$ cat src/rtl/pc_fetch_unit_pkg.sv
// Shared definitions for the fetch stage and the controller that drives PC_s.
package pc_fetch_unit_pkg;

  localparam logic [1:0] PC_SEQ = 2'b00;
  localparam logic [1:0] PC_JR  = 2'b01;
  localparam logic [1:0] PC_BR  = 2'b10;
  localparam logic [1:0] PC_J   = 2'b11;

  localparam logic [31:0] NOP_INSTR = 32'h0000_0000;

  typedef enum logic [1:0] {
    ST_FETCH = 2'b00,
    ST_EXEC  = 2'b01,
    ST_ERR   = 2'b10
  } fetch_state_t;

endpackage

$ cat src/rtl/pc_fetch_unit_next_pc_calc.sv
// Combinational next-PC selection: sequential, register-indirect, PC-relative branch, or region jump.
module pc_fetch_unit_next_pc_calc
  import pc_fetch_unit_pkg::*;
(
  input  logic [31:0] pc,
  input  logic [25:0] instr,
  input  logic [31:0] rs_data,
  input  logic [1:0]  PC_s,
  output logic [31:0] next_pc,
  output logic        misalign
);

  logic        [31:0] seq_pc;
  logic signed [15:0] br_imm;
  logic signed [31:0] br_off;

  assign seq_pc = pc + 32'd4;
  assign br_imm = instr[15:0];
  // Word offset: sign-extend the 16-bit immediate, then scale by 4.
  assign br_off = 32'(br_imm) <<< 2;

  always_comb begin
    next_pc  = seq_pc;
    misalign = 1'b0;
    unique case (PC_s)
      PC_SEQ: next_pc = seq_pc;
      PC_JR: begin
        next_pc  = {rs_data[31:2], 2'b00};
        misalign = (rs_data[1:0] != 2'b00);
      end
      PC_BR:   next_pc = seq_pc + $unsigned(br_off);
      PC_J:    next_pc = {seq_pc[31:28], instr[25:0], 2'b00};
      default: next_pc = seq_pc;
    endcase
  end

endmodule

$ cat src/rtl/pc_fetch_unit.sv
// Program counter and instruction fetch: FETCH over a ready handshake, one EXEC strobe, then advance.
module pc_fetch_unit
  import pc_fetch_unit_pkg::*;
#(
  parameter logic [31:0] RESET_PC     = 32'h0000_0000,
  parameter int unsigned IMEM_TIMEOUT = 16
) (
  input  logic        clk,
  input  logic        rst_n,
  input  logic [1:0]  PC_s,
  input  logic [31:0] rs_data,
  input  logic        hold,
  output logic        imem_req,
  output logic [31:0] imem_addr,
  input  logic [31:0] imem_rdata,
  input  logic        imem_ready,
  output logic [31:0] instr,
  output logic [31:0] pc,
  output logic [31:0] pc_plus4,
  output logic        exec_en,
  output logic        misalign_err,
  output logic        fetch_err
);

  fetch_state_t state, state_nxt;
  logic [31:0]  next_pc;
  logic         misalign;
  logic [15:0]  cnt;
  logic         timeout_hit;

  pc_fetch_unit_next_pc_calc u_next_pc (
    .pc       (pc),
    .instr    (instr[25:0]),
    .rs_data  (rs_data),
    .PC_s     (PC_s),
    .next_pc  (next_pc),
    .misalign (misalign)
  );

  assign imem_addr = pc;
  assign pc_plus4  = pc + 32'd4;

  // Counter is 16 bits wide, so IMEM_TIMEOUT is meaningful up to 65535.
  assign timeout_hit = (IMEM_TIMEOUT != 0) && (cnt == 16'(IMEM_TIMEOUT - 1));

  always_ff @(posedge clk or negedge rst_n) begin
    if (!rst_n) state <= ST_FETCH;
    else        state <= state_nxt;
  end

  always_comb begin
    state_nxt = state;
    unique case (state)
      ST_FETCH: begin
        if (imem_ready)       state_nxt = ST_EXEC;
        else if (timeout_hit) state_nxt = ST_ERR;
      end
      ST_EXEC: if (!hold) state_nxt = ST_FETCH;
      ST_ERR:  state_nxt = ST_ERR;
      default: state_nxt = ST_ERR;
    endcase
  end

  // Request is gated by rst_n so it drops the moment reset asserts.
  always_comb begin
    imem_req = rst_n && (state == ST_FETCH);
    exec_en  = (state == ST_EXEC);
  end

  always_ff @(posedge clk or negedge rst_n) begin
    if (!rst_n) begin
      pc           <= RESET_PC;
      instr        <= NOP_INSTR;
      cnt          <= '0;
      misalign_err <= 1'b0;
      fetch_err    <= 1'b0;
    end else begin
      unique case (state)
        ST_FETCH: begin
          if (imem_ready) begin
            instr <= imem_rdata;
            cnt   <= '0;
          end else begin
            cnt <= cnt + 16'd1;
            if (timeout_hit) fetch_err <= 1'b1;
          end
        end
        ST_EXEC: begin
          if (!hold) begin
            pc <= next_pc;
            if (misalign) misalign_err <= 1'b1;
          end
        end
        default: ;
      endcase
    end
  end

endmodule
$ cat config.mk
export PLATFORM = asap7
export DESIGN_NAME = pc_fetch_unit
export DESIGN_NICKNAME = d
export VERILOG_FILES = /design/src/rtl/pc_fetch_unit_pkg.sv /design/src/rtl/pc_fetch_unit_next_pc_calc.sv /design/src/rtl/pc_fetch_unit.sv
export SDC_FILE = /design/constraint.sdc
export NUM_CORES = 1
export LEC_CHECK = 0
export ABC_AREA = 1
export BUFFER_PORTS_ARGS = -buffer_cell BUFx4_ASAP7_75t_R
export CORE_MARGIN = 1
export CORE_UTILIZATION = 45
export CORNER = TC
export CTS_CLUSTER_DIAMETER = 5
export DETAILED_ROUTE_END_ITERATION = 6
export MAX_ROUTING_LAYER = M5
export PLACE_DENSITY = 0.68
export SYNTH_ARGS = -nofsm -noshare
export SYNTH_HDL_FRONTEND = slang
export SYNTH_SLANG_ARGS = --single-unit
export TNS_END_PERCENT = 100
$ cat constraint.sdc
# times in ps, capacitances in fF
create_clock -name clk -period 1050 [get_ports clk]
set_clock_uncertainty 5 [all_clocks]
set_input_delay 105 -clock clk [delete_from_list [all_inputs] [get_ports clk]]
set_output_delay 105 -clock clk [all_outputs]
set_load 1 [all_outputs]
==> results_dict.tcl <==
set metrics [dict create \
    internal-power_mw 0.364 \
    diodes 0 \
    via_per_inst 7.12 \
    hpwl_um 2620 \
    netlist_area_um2 123 \
    cap_violations 0 \
    gr-total-overflow 0 \
    ctsHoldBuffers 0 \
    n_fill_cell 1553 \
    grt_pass1_vias 9121 \
    htreeDepth 3 \
    hold_viol_final 0 \
    synthCells 1039 \
    register_area_um2 31.1 \
    grt_use_total 0.147 \
    setup.worst_path.class "reg2out" \
    cts_tree "built" \
    holdWs_ps 33.0 \
    start_util 0.460 \
    worst_pin_slew_ps 268 \
    finalCriticalPeriod_ps 530 \
    ios 202 \
    cts_buffers 9 \
    pwr-share-comb 0.731 \
    crit_fanout 7 \
    seqPwrFrac 0.192 \
    clock_latency_ps 67 \
    max_freq_mhz 1890 \
    fin_tns_setup_ps 0 \
    first_pass_iters 4 \
    num_vias 9899 \
    slew_headroom 0.163 \
    synth_compound_area_frac 0.289 \
    status "finished, final reports clean" \
    yosys.area_share.simple 0.304 \
    hp-class "in2async" \
    worst_r2r_path_depth 16 \
    ys_seq_elements 82 \
    yosys_warnings 1 \
    postCtsSetupRepairBufs 0 \
    die_w_um 18.5 \
    switchingPower_mw 0.386 \
    crit_arrival_ps 420 \
    drive_above_1_share 0.275 \
    multi_input_area_um2 79.3 \
    synth-seq-area-share 0.253 \
    clk_pin_slew_ps 30 \
    synth_cell_types 40 \
    synth_area_per_cell_um2 0.118 \
    fp.coreArea_um2 267 \
    clockBufferDepth 2 \
    die_y_um 18.5 \
    routed_wl_um 3200 \
    final.period_utilization 0.505 \
    areaGrowthSynthToFinish_pct 19.8 \
    switching_share 0.515 \
    dieArea_um2 343 \
    rows 60 \
    drc 0 \
    synthAdderAreaFrac 0.00380 \
    p_leak_nw 101 \
    drtAntennaViolNets 0 \
    grt_max_degree 69 \
    synth_comb_area_leader "simple AND/OR/NAND/NOR gates" \
    worst_setup_path_start_kind "register" \
    ir_worst_vdd_v 0.00209 \
    cts.sinks 82 \
    setup_violations 0 \
    drv_slew 0 \
    wl_per_cell_um 2.30 \
    cts_resized 0 \
    drt_iter0_drc 157 \
    worstSetupEndpointType "output pin" \
    grt_first_pass_wirelength_um 4910 \
    synthXorXnorAreaFrac 0.0485 \
    critPathRequiredTime_ps 940 \
    finalNetCount 1337 \
    io_buffers 195 \
    cts-root-buf "BUFx4" \
    finalWeightedCongestion 0.642 \
    rsz0062_at_grt "false" \
    utilization 0.552 \
    pwr_density_cell_nw_per_um2 5100 \
    clock_power_share 0.077 \
]
[flip-flops by register name, summed over array words and instances (netlist names)]
name and count:
cnt 16, imem_addr 30, misalign_err 1, state 2
instr 32, fetch_err 1
[through the flow]
step	power (mW)	area, µm²	instances	setup WS [ps]
after floorplan	0.565	127	1125	574
after global placement	0.692	145	1375	541
after detailed placement	0.695	145	1375	535
after CTS	0.753	147	1391	519
after global routing	0.782	147	1391	500
final	0.750	147	1391	520
[layer usage]
layer	wire, µm	up-vias	global-route usage
M3	1460	665	0.211
M4	372	148	0.0348
M6	0	0	-
M7	0	-	-
M5	122	0	0.0270
M1	-	3730	-
M2	1250	5356	0.281
[synthesized netlist by cell type]
cell | count | share of area
TIELOx1 | 1 | 0.00036
XOR2x2 | 34 | 0.044
NOR2x2 | 22 | 0.026
AND4x1 | 6 | 0.0050
AO22x1 | 6 | 0.0064
AOI221x1 | 12 | 0.020
XOR2x1 | 2 | 0.0028
OA21x2 | 15 | 0.012
AO21x1 | 91 | 0.065
OAI21x1 | 70 | 0.066
AO31x2 | 1 | 0.0019
INVx3 | 1 | 0.00059
XNOR2x2 | 1 | 0.0013
AOI22x1 | 12 | 0.014
BUFx6f | 1 | 0.0012
BUFx2 | 65 | 0.039
OR2x2 | 4 | 0.0028
MAJx2 | 2 | 0.0021
OR4x1 | 1 | 0.00083
FAx1 | 1 | 0.0017
TIEHIx1 | 1 | 0.00036
NAND2x2 | 9 | 0.011
NAND2x1 | 106 | 0.075
NAND3x1 | 22 | 0.029
AOI21x1 | 71 | 0.067
BUFx3 | 3 | 0.0021
AO221x1 | 13 | 0.015
AND2x2 | 26 | 0.019
OA22x2 | 9 | 0.011
NOR2x1 | 138 | 0.098
NAND3x2 | 3 | 0.0071
INVx2 | 6 | 0.0028
AND3x1 | 13 | 0.0093
AND2x4 | 1 | 0.0012
AO32x1 | 9 | 0.0085
OAI22x1 | 1 | 0.0012
DFFASRHQNx1 | 82 | 0.25
OR3x1 | 17 | 0.012
NOR3x1 | 6 | 0.0078
INVx1 | 155 | 0.055
[final timing paths]
| check | start | to | slack, ps |
|---|---|---|---|
| min in group clk | imem_rdata[6] | instr[6] | 55 |
| worst min-delay path | rst_n | imem_addr[11] | 33 |
| max in group asynchronous | rst_n | imem_addr[3] | 860 |
| worst min register to register | cnt[1] | cnt[1] | 59 |
| worst max register to register | imem_addr[2] | imem_addr[30] | 531 |
| worst max-delay path | imem_addr[2] | pc_plus4[30] | 520 |
[logic make-up (layout without fill, tap and decap cells)]
kind of cell,after synthesis,count (layout)
AOI/OAI and AO/OA,310,310
and+or+nand+nor,374,374
DFF,82,82
other,2,88
xor gates and xnor gates,37,37
adders and majority gates,3,3
buffers and inverters,231,377
[worst max-delay path, stage by stage (launching register included)]
cell and delay, ps:
DFFASRHQNx1 86, NOR2x2 36, NAND3x1 61, NOR2x2 37
NAND2x1 37, OAI21x1 17, NAND2x1 29, INVx1 18
BUFx4 29
[power by group through the flow]
stage	Clock (mW)	Sequential [mW]	Combinational [mW]
finish	0.0576	0.144	0.548
global route	0.0612	0.146	0.575
CTS	0.0589	0.144	0.550
detailed placement	0	0.146	0.549
global placement	0	0.146	0.546
floorplan	0	0.137	0.428
[cells in the final DEF, fill, tap and decap left out, types with 7 or more instances in the layout]
cell type,n
TIEHIx1,82
AOI221x1,12
OA21x2,15
INVx1,154
OAI21x1,70
AO32x1,9
AOI21x1,71
AND3x1,13
AOI22x1,12
BUFx4,204
AO21x1,91
AO221x1,13
OR3x1,17
NOR2x1,138
NAND2x2,9
DFFASRHQNx1,82
OA22x2,9
NAND3x1,22
INVx2,7
XOR2x2,34
NAND2x1,106
NOR2x2,22
AND2x2,26
[final cells by class]
class / instances / area share
multi-input cells: 724 / 0.539
flip-flops and latches: 82 / 0.211
repair buffers: 199 / 0.138
inverters: 162 / 0.0490
tie cells: 88 / 0.0261
well taps: 120 / 0.0238
clock inverters: 6 / 0.00683
clock buffers: 10 / 0.00673
(Power assumes the default switching activity.)
